The PDK used here is ASAP7 with modified .lib files: the timing, capacitance and power values were changed, while the .lef, .gds and wire RC files are unchanged. All results below are for the modified .lib, and differ from what the original PDK gives.

$ cat config.mk
export PLATFORM = asap7
export DESIGN_NAME = bcd_adjust_seq_flat
export DESIGN_NICKNAME = d
export VERILOG_FILES = /design/src/rtl/bcd_adjust_seq_if.sv /design/src/rtl/bcd_adjust_seq.sv /design/src/flat_wrapper.sv
export SDC_FILE = /design/constraint.sdc
export NUM_CORES = 1
export LEC_CHECK = 0
export BUFFER_PORTS_ARGS = -buffer_cell BUFx2_ASAP7_75t_R
export CAP_MARGIN = 20
export CORE_UTILIZATION = 50
export CORNER = TC
export DETAILED_ROUTE_END_ITERATION = 6
export GPL_ROUTABILITY_DRIVEN = 0
export PLACE_DENSITY = 0.71
export SYNTH_ARGS = -nofsm -noshare
export SYNTH_HDL_FRONTEND = slang
export SYNTH_SLANG_ARGS = --single-unit
export TC_NLDM_LIB_FILES = /design/modified/asap7sc7p5t_AO_RVT_TT_nldm_211120.lib /design/modified/asap7sc7p5t_INVBUF_RVT_TT_nldm_220122.lib /design/modified/asap7sc7p5t_OA_RVT_TT_nldm_211120.lib /design/modified/asap7sc7p5t_SIMPLE_RVT_TT_nldm_211120.lib /design/modified/asap7sc7p5t_SEQ_RVT_TT_nldm_220123.lib
$ cat constraint.sdc
# times in ps, capacitances in fF
create_clock -name clk -period 530 [get_ports clk]
set_input_delay 79.5 -clock clk [delete_from_list [all_inputs] [get_ports clk]]
set_output_delay 79.5 -clock clk [all_outputs]
set_load 5 [all_outputs]
$ cat src/rtl/bcd_adjust_seq_if.sv
`default_nettype none
// ============================================================================
// Module   : bcd_adjust_seq_if
// Purpose  : Request/response handshake bundle for the decimal/ASCII adjust unit.
// Revision : 1.0
// ============================================================================
interface bcd_adjust_seq_if;
    logic        in_valid;
    logic        in_ready;
    logic [1:0]  op;
    logic [15:0] ax_in;
    logic [7:0]  imm8;
    logic        cf_in;
    logic        af_in;
    logic        out_valid;
    logic        out_ready;
    logic [15:0] ax_out;
    logic        cf_out;
    logic        af_out;
    logic        sf_out;
    logic        zf_out;
    logic        pf_out;
    logic        div_err;
    logic [5:0]  set_eflags;

    modport master (
        output in_valid, op, ax_in, imm8, cf_in, af_in, out_ready,
        input  in_ready, out_valid, ax_out, cf_out, af_out, sf_out, zf_out,
               pf_out, div_err, set_eflags
    );

    modport slave (
        input  in_valid, op, ax_in, imm8, cf_in, af_in, out_ready,
        output in_ready, out_valid, ax_out, cf_out, af_out, sf_out, zf_out,
               pf_out, div_err, set_eflags
    );
endinterface
`default_nettype wire

$ cat src/rtl/bcd_adjust_seq.sv
`default_nettype none
// ============================================================================
// Module   : bcd_adjust_seq
// Purpose  : DAS (single cycle), AAM (restoring divide) and AAD (shift-add).
// Revision : 1.0
// ============================================================================
module bcd_adjust_seq #(
    parameter int ITERS = 8
) (
    input  wire logic        clk,
    input  wire logic        rst_n,
    input  wire logic        flush,
    bcd_adjust_seq_if.slave  bus
);
    typedef enum logic [1:0] {
        S_IDLE = 2'd0,
        S_ITER = 2'd1,
        S_DONE = 2'd2
    } state_t;

    localparam logic [1:0] OP_DAS   = 2'b00;
    localparam logic [1:0] OP_AAM   = 2'b01;
    localparam logic [1:0] OP_AAD   = 2'b10;
    localparam logic [5:0] MASK_DAS = 6'b011111;
    localparam logic [5:0] MASK_ASC = 6'b011010;
    localparam int         CNT_W    = $clog2(ITERS) + 1;
    localparam logic [CNT_W-1:0] LAST = CNT_W'(ITERS - 1);

    state_t           state_q, state_d;
    logic [CNT_W-1:0] cnt_q, cnt_d;
    logic             is_aam_q, is_aam_d;
    // a: AAM dividend/quotient or AAD multiplier; b: divisor or multiplicand;
    // r: AAM partial remainder or AAD accumulator (low 8 bits).
    logic [7:0]       a_q, a_d;
    logic [7:0]       b_q, b_d;
    logic [8:0]       r_q, r_d;
    logic [15:0]      ax_out_q, ax_out_d;
    logic             cf_out_q, cf_out_d, af_out_q, af_out_d;
    logic             sf_out_q, sf_out_d, zf_out_q, zf_out_d, pf_out_q, pf_out_d;
    logic             div_err_q, div_err_d;
    logic [5:0]       set_eflags_q, set_eflags_d;

    function automatic logic [2:0] szp(input logic [7:0] v);
        return {v[7], (v == 8'h00), ~^v};
    endfunction

    logic [7:0] al_in, ah_in;
    assign al_in = bus.ax_in[7:0];
    assign ah_in = bus.ax_in[15:8];

    logic [7:0] das_al1, das_al;
    logic       das_borrow, das_cf1, das_cf, das_af;

    always_comb begin
        das_al1    = al_in;
        das_borrow = 1'b0;
        das_cf1    = 1'b0;
        das_af     = 1'b0;
        if (al_in[3:0] > 4'd9 || bus.af_in) begin
            {das_borrow, das_al1} = {1'b0, al_in} - 9'd6;
            das_cf1 = bus.cf_in | das_borrow;
            das_af  = 1'b1;
        end
        das_al = das_al1;
        das_cf = das_cf1;
        // The high-nibble test looks at the original AL and CF, not the low-adjusted ones.
        if (al_in > 8'h99 || bus.cf_in) begin
            das_al = das_al1 - 8'h60;
            das_cf = 1'b1;
        end
    end

    logic [8:0] rem_sh, div_rem;
    logic       div_ge;
    logic [7:0] div_quo, mul_acc, fin_al;

    always_comb begin
        rem_sh  = {r_q[7:0], a_q[7]};
        div_ge  = (rem_sh >= {1'b0, b_q});
        div_rem = div_ge ? (rem_sh - {1'b0, b_q}) : rem_sh;
        div_quo = {a_q[6:0], div_ge};
        mul_acc = a_q[0] ? (r_q[7:0] + b_q) : r_q[7:0];
        fin_al  = is_aam_q ? div_rem[7:0] : mul_acc;
    end

    always_comb begin
        state_d      = state_q;
        cnt_d        = cnt_q;
        is_aam_d     = is_aam_q;
        a_d          = a_q;
        b_d          = b_q;
        r_d          = r_q;
        ax_out_d     = ax_out_q;
        cf_out_d     = cf_out_q;
        af_out_d     = af_out_q;
        sf_out_d     = sf_out_q;
        zf_out_d     = zf_out_q;
        pf_out_d     = pf_out_q;
        div_err_d    = div_err_q;
        set_eflags_d = set_eflags_q;
        case (state_q)
            S_IDLE: begin
                if (!flush && bus.in_valid) begin
                    state_d      = S_DONE;
                    ax_out_d     = bus.ax_in;
                    cf_out_d     = bus.cf_in;
                    af_out_d     = bus.af_in;
                    {sf_out_d, zf_out_d, pf_out_d} = szp(al_in);
                    div_err_d    = 1'b0;
                    set_eflags_d = '0;
                    case (bus.op)
                        OP_DAS: begin
                            ax_out_d     = {ah_in, das_al};
                            cf_out_d     = das_cf;
                            af_out_d     = das_af;
                            {sf_out_d, zf_out_d, pf_out_d} = szp(das_al);
                            set_eflags_d = MASK_DAS;
                        end
                        OP_AAM: begin
                            if (bus.imm8 == 8'h00) begin
                                div_err_d = 1'b1;
                            end else begin
                                state_d      = S_ITER;
                                is_aam_d     = 1'b1;
                                a_d          = al_in;
                                b_d          = bus.imm8;
                                r_d          = '0;
                                cnt_d        = '0;
                                set_eflags_d = MASK_ASC;
                            end
                        end
                        OP_AAD: begin
                            state_d      = S_ITER;
                            is_aam_d     = 1'b0;
                            a_d          = ah_in;
                            b_d          = bus.imm8;
                            r_d          = {1'b0, al_in};
                            cnt_d        = '0;
                            set_eflags_d = MASK_ASC;
                        end
                        default: ;
                    endcase
                end
            end
            S_ITER: begin
                if (flush) begin
                    state_d = S_IDLE;
                end else begin
                    cnt_d = cnt_q + 1'b1;
                    if (is_aam_q) begin
                        a_d = div_quo;
                        r_d = div_rem;
                    end else begin
                        a_d = {1'b0, a_q[7:1]};
                        b_d = {b_q[6:0], 1'b0};
                        r_d = {1'b0, mul_acc};
                    end
                    if (cnt_q == LAST) begin
                        state_d  = S_DONE;
                        ax_out_d = is_aam_q ? {div_quo, fin_al} : {8'h00, fin_al};
                        {sf_out_d, zf_out_d, pf_out_d} = szp(fin_al);
                    end
                end
            end
            S_DONE: begin
                if (flush || bus.out_ready) state_d = S_IDLE;
            end
            default: state_d = S_IDLE;
        endcase
    end

    always_ff @(posedge clk or negedge rst_n) begin
        if (!rst_n) begin
            state_q      <= S_IDLE;
            cnt_q        <= '0;
            is_aam_q     <= 1'b0;
            a_q          <= '0;
            b_q          <= '0;
            r_q          <= '0;
            ax_out_q     <= '0;
            cf_out_q     <= 1'b0;
            af_out_q     <= 1'b0;
            sf_out_q     <= 1'b0;
            zf_out_q     <= 1'b0;
            pf_out_q     <= 1'b0;
            div_err_q    <= 1'b0;
            set_eflags_q <= '0;
        end else begin
            state_q      <= state_d;
            cnt_q        <= cnt_d;
            is_aam_q     <= is_aam_d;
            a_q          <= a_d;
            b_q          <= b_d;
            r_q          <= r_d;
            ax_out_q     <= ax_out_d;
            cf_out_q     <= cf_out_d;
            af_out_q     <= af_out_d;
            sf_out_q     <= sf_out_d;
            zf_out_q     <= zf_out_d;
            pf_out_q     <= pf_out_d;
            div_err_q    <= div_err_d;
            set_eflags_q <= set_eflags_d;
        end
    end

    assign bus.in_ready   = (state_q == S_IDLE);
    assign bus.out_valid  = (state_q == S_DONE);
    assign bus.ax_out     = ax_out_q;
    assign bus.cf_out     = cf_out_q;
    assign bus.af_out     = af_out_q;
    assign bus.sf_out     = sf_out_q;
    assign bus.zf_out     = zf_out_q;
    assign bus.pf_out     = pf_out_q;
    assign bus.div_err    = div_err_q;
    assign bus.set_eflags = set_eflags_q;
endmodule
`default_nettype wire

$ cat src/flat_wrapper.sv
// flat-port wrapper written by rule: the top's interface ports become plain ports
module bcd_adjust_seq_flat 
#(
    parameter int ITERS = 8
)
  (clk, rst_n, flush, bus_in_valid, bus_op, bus_ax_in, bus_imm8, bus_cf_in, bus_af_in, bus_out_ready, bus_in_ready, bus_out_valid, bus_ax_out, bus_cf_out, bus_af_out, bus_sf_out, bus_zf_out, bus_pf_out, bus_div_err, bus_set_eflags);
  bcd_adjust_seq_if bus_i ();
  input  wire logic clk;
  input  wire logic rst_n;
  input  wire logic flush;
  input wire logic [$bits(bus_i.in_valid)-1:0] bus_in_valid;
  input wire logic [$bits(bus_i.op)-1:0] bus_op;
  input wire logic [$bits(bus_i.ax_in)-1:0] bus_ax_in;
  input wire logic [$bits(bus_i.imm8)-1:0] bus_imm8;
  input wire logic [$bits(bus_i.cf_in)-1:0] bus_cf_in;
  input wire logic [$bits(bus_i.af_in)-1:0] bus_af_in;
  input wire logic [$bits(bus_i.out_ready)-1:0] bus_out_ready;
  output wire logic [$bits(bus_i.in_ready)-1:0] bus_in_ready;
  output wire logic [$bits(bus_i.out_valid)-1:0] bus_out_valid;
  output wire logic [$bits(bus_i.ax_out)-1:0] bus_ax_out;
  output wire logic [$bits(bus_i.cf_out)-1:0] bus_cf_out;
  output wire logic [$bits(bus_i.af_out)-1:0] bus_af_out;
  output wire logic [$bits(bus_i.sf_out)-1:0] bus_sf_out;
  output wire logic [$bits(bus_i.zf_out)-1:0] bus_zf_out;
  output wire logic [$bits(bus_i.pf_out)-1:0] bus_pf_out;
  output wire logic [$bits(bus_i.div_err)-1:0] bus_div_err;
  output wire logic [$bits(bus_i.set_eflags)-1:0] bus_set_eflags;
  assign bus_i.in_valid = bus_in_valid;
  assign bus_i.op = bus_op;
  assign bus_i.ax_in = bus_ax_in;
  assign bus_i.imm8 = bus_imm8;
  assign bus_i.cf_in = bus_cf_in;
  assign bus_i.af_in = bus_af_in;
  assign bus_i.out_ready = bus_out_ready;
  assign bus_in_ready = bus_i.in_ready;
  assign bus_out_valid = bus_i.out_valid;
  assign bus_ax_out = bus_i.ax_out;
  assign bus_cf_out = bus_i.cf_out;
  assign bus_af_out = bus_i.af_out;
  assign bus_sf_out = bus_i.sf_out;
  assign bus_zf_out = bus_i.zf_out;
  assign bus_pf_out = bus_i.pf_out;
  assign bus_div_err = bus_i.div_err;
  assign bus_set_eflags = bus_i.set_eflags;
  bcd_adjust_seq #(.ITERS(ITERS)) u_core (.clk(clk), .rst_n(rst_n), .flush(flush), .bus(bus_i));
endmodule
$ cat asap7_excerpts/config.mk
# Some lines of asap7/config.mk
# A value set with ?= is a default, which the design's own settings replace.
export DONT_USE_CELLS          = *x1p*_ASAP7* *xp*_ASAP7*
export DONT_USE_CELLS          += SDF* ICG*
export MIN_ROUTING_LAYER       ?= M2
export MIN_CLK_ROUTING_LAYER   ?= M4
export MAX_ROUTING_LAYER       ?= M7
$ cat asap7_excerpts/tech.lef
# Some lines of asap7/lef/asap7_tech_1x_201209.lef
LAYER M1
  TYPE ROUTING ;
  DIRECTION VERTICAL ;
  PITCH 0.036 ;
  WIDTH 0.018 ;
END M1
LAYER M2
  TYPE ROUTING ;
  DIRECTION HORIZONTAL ;
  WIDTH 0.018 ;
  PITCH 0.045 0.036 ;
END M2
LAYER M3
  TYPE ROUTING ;
  DIRECTION VERTICAL ;
  PITCH 0.036 ;
  WIDTH 0.018 ;
END M3
LAYER M4
  TYPE ROUTING ;
  DIRECTION HORIZONTAL ;
  PITCH 0.048 ;
  WIDTH 0.024 ;
END M4
LAYER M5
  TYPE ROUTING ;
  DIRECTION VERTICAL ;
  PITCH 0.048 ;
  WIDTH 0.024 ;
END M5
LAYER M6
  TYPE ROUTING ;
  DIRECTION HORIZONTAL ;
  PITCH 0.064 ;
  WIDTH 0.032 ;
END M6
LAYER M7
  TYPE ROUTING ;
  DIRECTION VERTICAL ;
  PITCH 0.064 ;
  WIDTH 0.032 ;
  TYPE ROUTING ;
  DIRECTION VERTICAL ;
END M7
# Some lines of asap7/lef/asap7sc7p5t_28_R_1x_220121a.lef
SITE asap7sc7p5t
  CLASS CORE ;
  SIZE 0.054 BY 0.270 ;
END asap7sc7p5t
$ cat asap7_excerpts/setRC.tcl
# Some lines of asap7/setRC.tcl
# kohm/um and fF/um, for estimates until the routed wires are extracted.
set_layer_rc -layer M2 -resistance 4.62311E-02 -capacitance 1.84542E-01
set_layer_rc -layer M3 -resistance 3.63251E-02 -capacitance 1.53955E-01
set_layer_rc -layer M4 -resistance 2.03083E-02 -capacitance 1.89434E-01
set_layer_rc -layer M5 -resistance 1.93005E-02 -capacitance 1.71593E-01
set_layer_rc -layer M6 -resistance 1.18619E-02 -capacitance 1.76146E-01
set_layer_rc -layer M7 -resistance 1.25311E-02 -capacitance 1.47030E-01
set_wire_rc -signal -resistance 3.23151E-02 -capacitance 1.73323E-01
set_wire_rc -clock -resistance 5.13971E-02 -capacitance 1.44549E-01
$ cat asap7_excerpts/modified/cells.lib
/* modified .lib: these are not the original PDK's values */
/* An excerpt, not the whole library; the values are the modified ones that the flow read. Cells:
   for some kinds of gate, the type with the most total area after synthesis (run 1). Some cells of
   the worst setup path after synthesis (run 1) are included. Some of that path's arcs have their
   delay table, with only the index points near the path's slews and loads. Where several tables fit
   an arc's edges, the slowest sets its delay; tables that set no delay on this path are left out.
   The other tables are samples, cut to their first index points. All files have the units and
   conditions of the first. Other cells, attributes and tables are omitted. */
/* /design/modified/asap7sc7p5t_AO_RVT_TT_nldm_211120.lib (modified) */
library (asap7sc7p5t_AO_RVT_TT_nldm_211120) {
  delay_model : table_lookup;
  capacitive_load_unit (1,ff);
  leakage_power_unit : "1pW";
  time_unit : "1ps";
  voltage_unit : "1V";
  nom_voltage : 0.7;
  lu_table_template (delay_template_7x7_x1) {
    variable_1 : input_net_transition;
    variable_2 : total_output_net_capacitance;
  }
  cell (AO21x1_ASAP7_75t_R) {
    area : 0.08748;
    leakage_power () {
      value : 89.7864;
    }
    pin (Y) {
      direction : output;
      function : "(A1 * A2) + (B)";
    }
    pin (A1) {
      direction : input;
      capacitance : 0.683911;
      rise_capacitance : 0.683911;
      fall_capacitance : 0.673399;
    }
    pin (A2) {
      direction : input;
      capacitance : 0.701125;
      rise_capacitance : 0.701125;
      fall_capacitance : 0.70062;
    }
    pin (B) {
      direction : input;
      capacitance : 0.702007;
      rise_capacitance : 0.694347;
      fall_capacitance : 0.702007;
    }
  }
  cell (AOI211x1_ASAP7_75t_R) {
    area : 0.17496;
    pin (Y) {
      direction : output;
      function : "(!A1 * !B * !C) + (!A2 * !B * !C)";
      timing () {
        related_pin : "C";
        timing_sense : negative_unate;
        timing_type : combinational;
        when : "(!A1 * A2 * !B)";
        cell_rise (delay_template_7x7_x1) {
          index_1 ("20, 40, 80");
          index_2 ("1.44, 2.88, 5.76");
          values ( \
            "25.6898, 36.0334, 56.8551", \
            "32.4735, 43.87, 64.6264", \
            "41.373, 56.4586, 80.2084" \
          );
        }
      }
    }
    pin (A1) {
      direction : input;
      capacitance : 1.01026;
      rise_capacitance : 1.00043;
      fall_capacitance : 1.01026;
    }
    pin (A2) {
      direction : input;
      capacitance : 1.11322;
      rise_capacitance : 1.09381;
      fall_capacitance : 1.11322;
    }
    pin (B) {
      direction : input;
      capacitance : 1.08323;
      rise_capacitance : 1.06636;
      fall_capacitance : 1.08323;
    }
    pin (C) {
      direction : input;
      capacitance : 1.18595;
      rise_capacitance : 1.18595;
      fall_capacitance : 1.18512;
    }
  }
}
/* /design/modified/asap7sc7p5t_INVBUF_RVT_TT_nldm_220122.lib (modified) */
library (asap7sc7p5t_INVBUF_RVT_TT_nldm_211120) {
  lu_table_template (delay_template_7x7_x1) {
    variable_1 : input_net_transition;
    variable_2 : total_output_net_capacitance;
  }
  cell (BUFx12f_ASAP7_75t_R) {
    area : 0.26244;
    pin (Y) {
      direction : output;
      function : "A";
      timing () {
        related_pin : "A";
        timing_sense : positive_unate;
        timing_type : combinational;
        cell_fall (delay_template_7x7_x1) {
          index_1 ("10, 20, 40");
          index_2 ("5.76, 11.52, 23.04");
          values ( \
            "18.1214, 20.4883, 24.4453", \
            "21.6225, 23.9807, 27.9103", \
            "27.5888, 30.0249, 34.0631" \
          );
        }
      }
    }
    pin (A) {
      direction : input;
      capacitance : 2.13202;
      rise_capacitance : 2.13202;
      fall_capacitance : 2.13068;
    }
  }
  cell (BUFx2_ASAP7_75t_R) {
    area : 0.0729;
    leakage_power () {
      value : 100.955;
    }
    pin (Y) {
      direction : output;
      function : "A";
    }
    pin (A) {
      direction : input;
      capacitance : 0.486194;
      rise_capacitance : 0.486194;
      fall_capacitance : 0.486149;
    }
  }
  cell (INVx1_ASAP7_75t_R) {
    area : 0.04374;
    leakage_power () {
      value : 51.1588;
    }
    pin (Y) {
      direction : output;
      function : "!A";
    }
    pin (A) {
      direction : input;
      capacitance : 0.588932;
      rise_capacitance : 0.588932;
      fall_capacitance : 0.588665;
    }
  }
  cell (INVx8_ASAP7_75t_R) {
    area : 0.1458;
    pin (Y) {
      direction : output;
      function : "!A";
      timing () {
        related_pin : "A";
        timing_sense : negative_unate;
        timing_type : combinational;
        cell_rise (delay_template_7x7_x1) {
          index_1 ("10, 20");
          index_2 ("5.76, 11.52");
          values ( \
            "8.39486, 11.2847", \
            "11.0454, 14.7819" \
          );
        }
      }
    }
    pin (A) {
      direction : input;
      capacitance : 4.38004;
      rise_capacitance : 4.38004;
      fall_capacitance : 4.37748;
    }
  }
}
/* /design/modified/asap7sc7p5t_OA_RVT_TT_nldm_211120.lib (modified) */
library (asap7sc7p5t_OA_RVT_TT_nldm_211120) {
  lu_table_template (delay_template_7x7_x1) {
    variable_1 : input_net_transition;
    variable_2 : total_output_net_capacitance;
  }
  power_lut_template (power_template_7x7_x1) {
    variable_1 : input_transition_time;
    variable_2 : total_output_net_capacitance;
  }
  cell (OA211x2_ASAP7_75t_R) {
    area : 0.11664;
    leakage_power () {
      value : 136.264;
    }
    pin (Y) {
      direction : output;
      function : "(A1 * B * C) + (A2 * B * C)";
      timing () {
        related_pin : "A1";
        timing_sense : positive_unate;
        timing_type : combinational;
        cell_rise (delay_template_7x7_x1) {
          index_1 ("5, 10, 20");
          index_2 ("1.44, 2.88");
          values ( \
            "21.3603, 24.7597", \
            "22.5044, 25.9081", \
            "25.0175, 28.4088" \
          );
        }
      }
      internal_power () {
        related_pin : "C";
        when : "(!A1 * A2 * B)";
        rise_power (power_template_7x7_x1) {
          index_1 ("5, 10");
          index_2 ("1.44, 2.88");
          values ( \
            "0.207994, 0.214826", \
            "0.205816, 0.212802" \
          );
        }
      }
    }
    pin (A1) {
      direction : input;
      capacitance : 0.644281;
      rise_capacitance : 0.637722;
      fall_capacitance : 0.644281;
    }
    pin (A2) {
      direction : input;
      capacitance : 0.682319;
      rise_capacitance : 0.681979;
      fall_capacitance : 0.682319;
    }
    pin (B) {
      direction : input;
      capacitance : 0.519832;
      rise_capacitance : 0.519832;
      fall_capacitance : 0.511565;
    }
    pin (C) {
      direction : input;
      capacitance : 0.533879;
      rise_capacitance : 0.533879;
      fall_capacitance : 0.52253;
    }
  }
}
/* /design/modified/asap7sc7p5t_SIMPLE_RVT_TT_nldm_211120.lib (modified) */
library (asap7sc7p5t_SIMPLE_RVT_TT_nldm_211120) {
  lu_table_template (delay_template_7x7_x1) {
    variable_1 : input_net_transition;
    variable_2 : total_output_net_capacitance;
  }
  power_lut_template (power_template_7x7_x1) {
    variable_1 : input_transition_time;
    variable_2 : total_output_net_capacitance;
  }
  cell (AND2x2_ASAP7_75t_R) {
    area : 0.08748;
    leakage_power () {
      value : 88.3737;
    }
    pin (Y) {
      direction : output;
      function : "(A * B)";
    }
    pin (A) {
      direction : input;
      capacitance : 0.463993;
      rise_capacitance : 0.463993;
      fall_capacitance : 0.451299;
    }
    pin (B) {
      direction : input;
      capacitance : 0.505269;
      rise_capacitance : 0.504984;
      fall_capacitance : 0.505269;
    }
  }
  cell (AND3x1_ASAP7_75t_R) {
    area : 0.08748;
    pin (Y) {
      direction : output;
      function : "(A * B * C)";
      timing () {
        related_pin : "C";
        timing_sense : positive_unate;
        timing_type : combinational;
        cell_rise (delay_template_7x7_x1) {
          index_1 ("5, 10");
          index_2 ("0.72, 1.44");
          values ( \
            "29.36, 34.0834", \
            "30.5983, 35.3136" \
          );
        }
      }
    }
    pin (A) {
      direction : input;
      capacitance : 0.566165;
      rise_capacitance : 0.565538;
      fall_capacitance : 0.566165;
    }
    pin (B) {
      direction : input;
      capacitance : 0.530894;
      rise_capacitance : 0.530894;
      fall_capacitance : 0.519457;
    }
    pin (C) {
      direction : input;
      capacitance : 0.530198;
      rise_capacitance : 0.530198;
      fall_capacitance : 0.517706;
    }
  }
  cell (MAJx2_ASAP7_75t_R) {
    area : 0.13122;
    leakage_power () {
      value : 102.253;
    }
    pin (Y) {
      direction : output;
      function : "(A * B) + (A * C) + (B * C)";
      timing () {
        related_pin : "A";
        timing_sense : positive_unate;
        timing_type : combinational;
        cell_rise (delay_template_7x7_x1) {
          index_1 ("5, 10, 20");
          index_2 ("1.44, 2.88");
          values ( \
            "15.4826, 18.23", \
            "16.5365, 19.2784", \
            "18.8476, 21.5787" \
          );
        }
      }
    }
    pin (A) {
      direction : input;
      capacitance : 0.549809;
      rise_capacitance : 0.549474;
      fall_capacitance : 0.549809;
    }
    pin (B) {
      direction : input;
      capacitance : 1.03749;
      rise_capacitance : 1.02927;
      fall_capacitance : 1.03749;
    }
    pin (C) {
      direction : input;
      capacitance : 0.882289;
      rise_capacitance : 0.882289;
      fall_capacitance : 0.881524;
    }
  }
  cell (NAND2x1_ASAP7_75t_R) {
    area : 0.08748;
    leakage_power () {
      value : 65.6896;
    }
    pin (Y) {
      direction : output;
      function : "(!A) + (!B)";
      timing () {
        related_pin : "A";
        timing_sense : negative_unate;
        timing_type : combinational;
        cell_rise (delay_template_7x7_x1) {
          index_1 ("5, 10");
          index_2 ("0.72, 1.44, 2.88");
          values ( \
            "7.36774, 9.47232, 13.5772", \
            "8.58567, 10.7593, 14.8505" \
          );
        }
      }
    }
    pin (A) {
      direction : input;
      capacitance : 1.27734;
      rise_capacitance : 1.27734;
      fall_capacitance : 1.23062;
    }
    pin (B) {
      direction : input;
      capacitance : 1.27753;
      rise_capacitance : 1.27561;
      fall_capacitance : 1.27753;
    }
  }
  cell (NOR2x1_ASAP7_75t_R) {
    area : 0.08748;
    leakage_power () {
      value : 82.0628;
    }
    pin (Y) {
      direction : output;
      function : "(!A * !B)";
      timing () {
        related_pin : "A";
        timing_sense : negative_unate;
        timing_type : combinational;
        cell_rise (delay_template_7x7_x1) {
          index_1 ("5, 10, 20");
          index_2 ("0.72, 1.44, 2.88");
          values ( \
            "7.21701, 9.39869, 13.6966", \
            "8.38622, 10.5851, 14.9054", \
            "10.2426, 12.6894, 17.0329" \
          );
        }
      }
    }
    pin (A) {
      direction : input;
      capacitance : 1.01137;
      rise_capacitance : 0.97338;
      fall_capacitance : 1.01137;
    }
    pin (B) {
      direction : input;
      capacitance : 1.02735;
      rise_capacitance : 1.02735;
      fall_capacitance : 1.02486;
    }
  }
  cell (OR3x1_ASAP7_75t_R) {
    area : 0.08748;
    leakage_power () {
      value : 53.3447;
    }
    pin (Y) {
      direction : output;
      function : "(A) + (B) + (C)";
      timing () {
        related_pin : "A";
        timing_sense : positive_unate;
        timing_type : combinational;
        cell_rise (delay_template_7x7_x1) {
          index_1 ("5, 10, 20");
          index_2 ("0.72, 1.44");
          values ( \
            "9.71243, 11.9464", \
            "10.9357, 13.1655", \
            "13.0344, 15.2696" \
          );
        }
      }
    }
    pin (A) {
      direction : input;
      capacitance : 0.798537;
      rise_capacitance : 0.798537;
      fall_capacitance : 0.795706;
    }
    pin (B) {
      direction : input;
      capacitance : 0.746634;
      rise_capacitance : 0.731353;
      fall_capacitance : 0.746634;
    }
    pin (C) {
      direction : input;
      capacitance : 0.74702;
      rise_capacitance : 0.730314;
      fall_capacitance : 0.74702;
    }
  }
  cell (TIEHIx1_ASAP7_75t_R) {
    area : 0.04374;
    leakage_power () {
      value : 0.438416;
    }
    pin (H) {
      direction : output;
      function : "1";
    }
  }
  cell (XNOR2x2_ASAP7_75t_R) {
    area : 0.16038;
    leakage_power () {
      value : 196.326;
    }
    pin (Y) {
      direction : output;
      function : "(A * B) + (!A * !B)";
      timing () {
        related_pin : "A";
        timing_sense : positive_unate;
        timing_type : combinational;
        when : "B";
        cell_rise (delay_template_7x7_x1) {
          index_1 ("5, 10, 20");
          index_2 ("1.44, 2.88, 5.76");
          values ( \
            "25.4723, 29.7711, 37.1535", \
            "26.8153, 31.1136, 38.4975", \
            "29.4304, 33.7144, 41.0708" \
          );
        }
      }
      internal_power () {
        related_pin : "B";
        when : "!A";
        rise_power (power_template_7x7_x1) {
          index_1 ("5, 10");
          index_2 ("1.44, 2.88");
          values ( \
            "0.519072, 0.527381", \
            "0.514876, 0.52284" \
          );
        }
      }
    }
    pin (A) {
      direction : input;
      capacitance : 1.17691;
      rise_capacitance : 1.17176;
      fall_capacitance : 1.17691;
    }
    pin (B) {
      direction : input;
      capacitance : 1.13782;
      rise_capacitance : 1.13782;
      fall_capacitance : 1.01128;
    }
  }
}
/* /design/modified/asap7sc7p5t_SEQ_RVT_TT_nldm_220123.lib (modified) */
library (asap7sc7p5t_SEQ_RVT_TT_nldm_220123) {
  lu_table_template (delay_template_7x7) {
    variable_1 : input_net_transition;
    variable_2 : total_output_net_capacitance;
  }
  power_lut_template (passive_power_template_7x1) {
    variable_1 : input_transition_time;
  }
  cell (DFFASRHQNx1_ASAP7_75t_R) {
    area : 0.37908;
    leakage_power () {
      value : 225.073;
    }
    pin (QN) {
      direction : output;
      function : "IQN";
      timing () {
        related_pin : "CLK";
        timing_sense : non_unate;
        timing_type : rising_edge;
        cell_fall (delay_template_7x7) {
          index_1 ("5, 10");
          index_2 ("0.72, 1.44, 2.88");
          values ( \
            "53.8858, 59.877, 69.2326", \
            "55.6486, 61.6536, 71.0138" \
          );
        }
      }
    }
    pin (CLK) {
      direction : input;
      capacitance : 0.430496;
      rise_capacitance : 0.430496;
      fall_capacitance : 0.428819;
      internal_power () {
        when : "(!D * !RESETN * !SETN * !QN)";
        rise_power (passive_power_template_7x1) {
          index_1 ("5, 10, 20");
          values ( \
            "0.213611, 0.211286, 0.207382" \
          );
        }
      }
    }
    pin (D) {
      direction : input;
      capacitance : 0.522361;
      rise_capacitance : 0.522361;
      fall_capacitance : 0.519642;
    }
    pin (RESETN) {
      direction : input;
      capacitance : 0.688005;
      rise_capacitance : 0.688005;
      fall_capacitance : 0.685711;
    }
    pin (SETN) {
      direction : input;
      capacitance : 1.00389;
      rise_capacitance : 1.00183;
      fall_capacitance : 1.00389;
    }
    ff (IQN,IQNN) {
      clear : "!SETN";
      clocked_on : "CLK";
      next_state : "!D";
      preset : "!RESETN";
    }
  }
}
Results with the modified .lib:
# --- The excerpt's cells in the synthesized netlist (run 1) ---
synth_cells_by_type:
  columns: ["lib_cell", "n", "total_area_um2"]
  rows:
  - ["DFFASRHQNx1", 54, 20.470]
  - ["XNOR2x2", 33, 5.293]
  - ["OA211x2", 41, 4.782]
  - ["AO21x1", 50, 4.374]
  - ["OR3x1", 43, 3.762]
  - ["AND2x2", 39, 3.412]
  - ["BUFx2", 43, 3.135]
  - ["INVx1", 65, 2.843]
  - ["NAND2x1", 32, 2.799]
  - ["AND3x1", 18, 1.575]
  - ["NOR2x1", 18, 1.575]
  - ["MAJx2", 8, 1.050]
  - ["AOI211x1", 5, 0.875]
  - ["BUFx12f", 1, 0.262]
  - ["INVx8", 1, 0.146]
  - ["TIEHIx1", 1, 0.044]
  - ["other types (33)", 167, 20.616]
  - ["total", 619, 77.012]

# --- Cell delays on the worst setup path before layout (run 1) ---
# Ideal clock, no wire load.
synth_launch:
  path_kind: "register -> register"
  launch_clock_arrival_ps: 0.0
synth_path_arcs:
  columns: ["lib_cell", "pins", "edges", "input_transition_ps", "fanout", "load_cap_fF", "arc_delay_ps"]
  rows:
  - ["DFFASRHQNx1", "CLK -> QN", "rise -> fall", 0.0, 1, 2.13, 62.6]
  - ["BUFx12f", "A -> Y", "fall -> fall", 33.7, 6, 8.62, 26.9]
  - ["INVx8", "A -> Y", "fall -> rise", 11.2, 4, 4.90, 8.3]
  - ["AND3x1", "C -> Y", "rise -> rise", 8.7, 1, 1.02, 32.2]
  - ["AOI221x1", "A2 -> Y", "rise -> fall", 19.5, 4, 3.95, 47.0]
  - ["AO21x2", "A2 -> Y", "fall -> fall", 76.8, 5, 3.50, 58.1]
  - ["AO21x1", "A1 -> Y", "fall -> fall", 24.7, 1, 1.09, 33.9]
  - ["BUFx6f", "A -> Y", "fall -> fall", 15.5, 10, 9.63, 24.4]
  - ["AO211x2", "A1 -> Y", "fall -> fall", 15.7, 4, 3.28, 37.7]
  - ["AOI211x1", "C -> Y", "fall -> rise", 21.2, 3, 1.94, 29.7]
  - ["AND5x1", "E -> Y", "rise -> rise", 44.8, 1, 0.70, 57.4]
  - ["AO21x1", "A2 -> Y", "rise -> rise", 21.2, 1, 0.72, 26.6]
  - ["AO22x2", "B2 -> Y", "rise -> rise", 13.9, 1, 0.52, 26.9]
synth_path_end:
  t_arrival_ps: 471.7
  required_ps: 508.2
  setup_slack_ps: 36.5

Results with the modified .lib:
==> flow_summary.ini, run 1 <==
[drt]
m2_length_um = 624
drc = 0
m4_length_um = 176
wl_um = 1734
via_count = 6070
wl_per_cell_um = 2.157
drt_pass1_iterations = 4
postRouteAntennaNets = 0
viasPerCell = 7.550
drtIter0Drc = 166
wl_m3_um = 889

[synthesis]
ys_top_cells_by_area = DFFASRHQNx1 27%, XNOR2x2 6.9%, OA211x2 6.2%
yosysTopAreaCell = DFFASRHQNx1
synth_ff_type = DFFASRHQNx1
synth_cells = 619
yosysMostFrequentCell = INVx1
netlist.area_leader.share = 0.2658
netlist_area_um2 = 77.01
ys_ff_latch = 54
ys_seq_area_frac = 0.2658
synth.distinct_cells = 49
synth-async-reset-ratio = 1.000
synth_common_cells = 65 x INVx1, 54 x DFFASRHQNx1, 50 x AO21x1
synth_area_per_cell_um2 = 0.1244
yosys_warnings = 1

[timing]
min_period_over_period = 0.9730
fin_crit_ps = 515.7
tns_ps = 0
final_hold_viol_count = 0
timing.fmax_ghz = 1.939
rsz0062_at_grt = no
finalMaxSlewViolations = 0
setup-violations-final = 0
skew_ps = 4.805
slew_headroom = 0.2771
tightest_slew_ps = 231.3

[setup_path]
required_ps = 578
crit_type = flop to flop
critPathLaunchType = flop
critPathCaptureType = flop
arrival_ps = 564
worstPathMaxFanout = 6

[cts]
path_clk_slew_ps = 31
clk_path_buf_depth = 2
cts_made_buffers = 5
clkSinkCount = 54
hold_buffers = 0
cts_tree = built
insertion_delay_ps = 63
clockRootBuffer = BUFx4
h-tree-depth = 2

[placement]
port_buffers = 61
hpwl_um = 1363
placed_area_um2 = 84.17

[floorplan]
ios = 63
dieArea_um2 = 207.6
num_rows = 45
die_h_um = 14.41
core_um2 = 150.2
floorplan.initialDensity = 0.5126
dieWidth_um = 14.41

[global_routing]
grt_pass1_wl_um = 2765
grt_pass1_vias = 5503
overflow = 0
grtUsageTotal = 0.1022
grt_max_degree = 55

[hold_path]
hold_path_class = primary input to flop

[power_and_ir_drop]
static-leakage-power_nw = 45.98
power_per_cell_area_nw_per_um2 = 15160
ir_drop_v = 0.004321

[run]
cap_violations = 0

[cells_and_area]
layout-drive-gt1-share = 0.3908
fin_nets = 748
final_cell_area_um2 = 85.42
syn_to_final_growth_pct = 10.92
diodes = 0

[status]
status = complete, no violations
state kept, by name, indices dropped and copies added (netlist names):
name and count:
u_core.cnt_q 4, u_core.bus.zf_out 1, u_core.a_q 8, u_core.bus.set_eflags 2
u_core.bus.div_err 1, u_core.bus.pf_out 1, u_core.bus.af_out 1, u_core.is_aam_q 1
u_core.bus.cf_out 1, u_core.b_q 8, u_core.r_q 8, u_core.state_q 2
u_core.bus.ax_out 16
metrics by stage:
step / utilization / hold WS, ps / setup slack [ps] / instances / total power, W
global route: 0.5686 / 45.95 / 2.635 / 804 / 0.001338
detailed placement: 0.5602 / 61.87 / 14.46 / 794 / 0.001219
floorplan: - / 57.70 / 36.51 / 672 / 0.001097
global placement: 0.5602 / 61.78 / 21.17 / 794 / 0.001206
CTS: 0.5669 / 47.39 / 12.29 / 802 / 0.001285
finish: 0.5686 / 46.52 / 14.30 / 804 / 0.001295
worst max-delay path, cell delays in order (launching register included):
cell and delay [ps]:
DFFASRHQNx1 78, INVx4 17, AND2x2 31, FAx1 26, NAND2x1 21, AOI221x1 41
OA211x2 40, AO211x2 31, XOR2x2 38, AND2x2 27, XNOR2x2 45, OAI21x1 24
AO21x2 36, AO21x1 24, OA211x2 22
power by group:
group          internal (W)  switching [W]
sequential         0.000160      0.0000605
combinational      0.000443       0.000563
clock             0.0000248      0.0000433
total              0.000628       0.000666
final cells by class:
class                      count  area (µm²)
clock buffer                   5      0.5103
clock inverter                 3      0.4957
fill                         830       64.82
inverter                      68       3.135
multi-input combinational    438       48.65
sequential                    54       20.47
tap                           90       2.624
tie                           55       2.406
timing repair buffer          91       7.130
cell usage in the layout (no fill, tap or decap), types with 3 or more instances in the layout:
cell type,Yosys,layout
AO21x1,50,49
NAND3x1,6,6
AO21x2,2,3
AO211x2,5,5
AO221x1,5,5
MAJx2,8,8
AOI221x1,3,3
NOR2x1,18,18
OR3x1,43,43
OR4x1,9,9
OR2x2,6,6
DFFASRHQNx1,54,54
AOI21x1,35,35
NOR3x1,3,3
BUFx3,10,29
OAI21x1,15,15
XNOR2x2,33,33
OA22x2,4,4
INVx1,65,65
AOI211x1,5,5
BUFx2,43,61
AND3x1,18,18
BUFx4,0,5
OR5x1,4,4
OA21x2,30,30
AND2x2,39,39
AO32x1,4,4
TIEHIx1,1,54
NAND2x1,32,32
OA211x2,41,41
AND4x1,4,4
timing repair:
action	in CTS	in global routing
setup buffers	0	2
setup endpoints to repair	0	2
resized for setup	0	1
routing by layer:
layer,part of all wire,global-route usage,vias up
M1,-,-,2283
M2,0.36,0.2328,3323
M3,0.51,0.2145,416
M4,0.10,0.02577,48
M5,0.025,0.02132,0
M6,0,0,0
M7,0,0,-
cells by family (layout without fill, tap and decap cells):
family / after synthesis / in the layout / synth area share
compound gates: 209 / 209 / 0.3169
xor+xnor: 34 / 34 / 0.07081
fa+ha+maj: 10 / 10 / 0.01893
buf+inv: 125 / 167 / 0.1015
flops: 54 / 54 / 0.2658
other cells: 2 / 55 / 0.001136
simple gates: 185 / 185 / 0.2249
worst paths after layout:
check	from	cells past startpoint	to	slack [ps]
worst min register to register	u_core.a_q[6]	1	u_core.a_q[6]	60
max in group asynchronous	rst_n	1	u_core.bus.ax_out[10]	428
worst min-delay path	flush	3	u_core.cnt_q[2]	47
worst max register to register	u_core.b_q[0]	14	u_core.bus.pf_out	14
worst max-delay path	u_core.b_q[0]	14	u_core.bus.pf_out	14
min in group asynchronous	rst_n	1	u_core.cnt_q[3]	55
Note: power is estimated with default switching activity, not from simulation.
==> run 2: changes to the inputs <==
- clock period: 530 -> 554 ps (I/O delays scaled with it)
Results with the modified .lib:
==> flow_summary.ini, run 2 (synthesis results as in run 1) <==
[status]
status = complete, no violations

[setup_path]
arrival_ps = 587
regToRegStartpoint = u_core.b_q[1]
worstSetupStartpoint = u_core.b_q[1]
required_ps = 616
crit_type = flop to flop
worstPathMaxFanout = 8
critPathLaunchType = flop
critPathCaptureType = flop

[placement]
port_buffers = 61
hpwl_um = 1362
pre_cts_ws_ps = 31.39

[power_and_ir_drop]
ir_drop_v = 0.003885
static-leakage-power_nw = 45.81
power_per_cell_area_nw_per_um2 = 14600

[drt]
postRouteAntennaNets = 0
viasPerCell = 7.593
drtIter0Drc = 151
via_count = 6067
wl_um = 1754
drt_pass1_iterations = 4
wl_per_cell_um = 2.195
drc = 0

[hold_path]
worstHoldStart = flush
hold_path_class = primary input to flop

[timing]
timing.final.ws_setup_ps = 28.72
finalMaxSlewViolations = 0
hold_ws_ps = 53.29
skew_ps = 6.480
min_period_over_period = 0.9482
fin_crit_ps = 525.3
rsz0062_at_grt = no
timing.fmax_ghz = 1.904
tns_ps = 0
setup-violations-final = 0
final_hold_viol_count = 0
slew_headroom = 0.2806
tightest_slew_ps = 230.2

[run]
cap_violations = 0

[cts]
clockRootBuffer = BUFx4
cts_made_buffers = 5
hold_buffers = 0
path_clk_slew_ps = 28
h-tree-depth = 2
postCtsSetupBuffers = 0
clk_path_buf_depth = 2
clkSinkCount = 54
insertion_delay_ps = 63
cts_repair_resize_count = 0
cts_tree = built

[cells_and_area]
layout-drive-gt1-share = 0.3850
diodes = 0
layout_commonest_cell = INVx1
largest_reg_flops = 16
syn_to_final_growth_pct = 10.39
fin_nets = 743
mostFrequentLayoutCells = 65 x INVx1, 61 x BUFx2, 54 x DFFASRHQNx1, 54 x TIEHIx1, 50 x AO21x1

[floorplan]
die_h_um = 14.41
dieArea_um2 = 207.6
core_um2 = 150.2
floorplan.initialDensity = 0.5126
num_rows = 45
dieWidth_um = 14.41
ios = 63

[global_routing]
grt_pass1_vias = 5565
grt_max_degree = 55
overflow = 0
grt_pass1_wl_um = 2760
grtUsageTotal = 0.1026
## run 2: final cells by class
cell class	count	area (µm²)
Clock buffer	6	0.9477
Clock inverter	2	0.1604
Fill cell	800	65.23
Inverter	68	3.135
Multi-Input combinational cell	438	48.64
Sequential cell	54	20.47
Tap cell	90	2.624
Tie cell	55	2.406
Timing Repair Buffer	86	6.634
## run 2: report_power, final
part / internal [W] / switching (W)
clock: 0.0000429 / 0.0000388
sequential: 0.000154 / 0.0000619
combinational: 0.000413 / 0.000532
total: 0.000609 / 0.000632
## run 2: worst max-delay path, stage by stage (launching register included)
cell and delay, ps:
DFFASRHQNx1 104, XNOR2x2 49, AND3x1 32, AND3x1 42, OR3x1 21, AO21x1 58, AOI211x1 61, OA21x2 37
OR3x1 27, AO21x2 37, AO21x1 29, OA211x2 30
## run 2: per-stage QoR
step                utilization  total power [W]  cell area, µm²  instances
global route             0.5658         0.001282           85.02        799
floorplan                     -         0.001050           79.33        672
CTS                      0.5658         0.001238           85.02        799
detailed placement       0.5585         0.001157           83.91        791
global placement         0.5585         0.001146           83.91        791
finish                   0.5658         0.001241           85.02        799
## run 2: routing by layer
metal  routed length [µm]  track usage
M4                    165      0.02558
M6                      0            0
M2                    618       0.2238
M3                    920       0.2228
M7                      0            0
M5                     50      0.02310
## run 2: worst paths after layout
path,endpoint,slack [ps],cells past startpoint
min,u_core.cnt_q[2],53,3
max,u_core.bus.pf_out,29,11
max in group asynchronous,u_core.a_q[7],448,1
min in group asynchronous,u_core.b_q[4],63,1
max reg2reg,u_core.bus.pf_out,29,11
min reg2reg,u_core.a_q[6],61,1
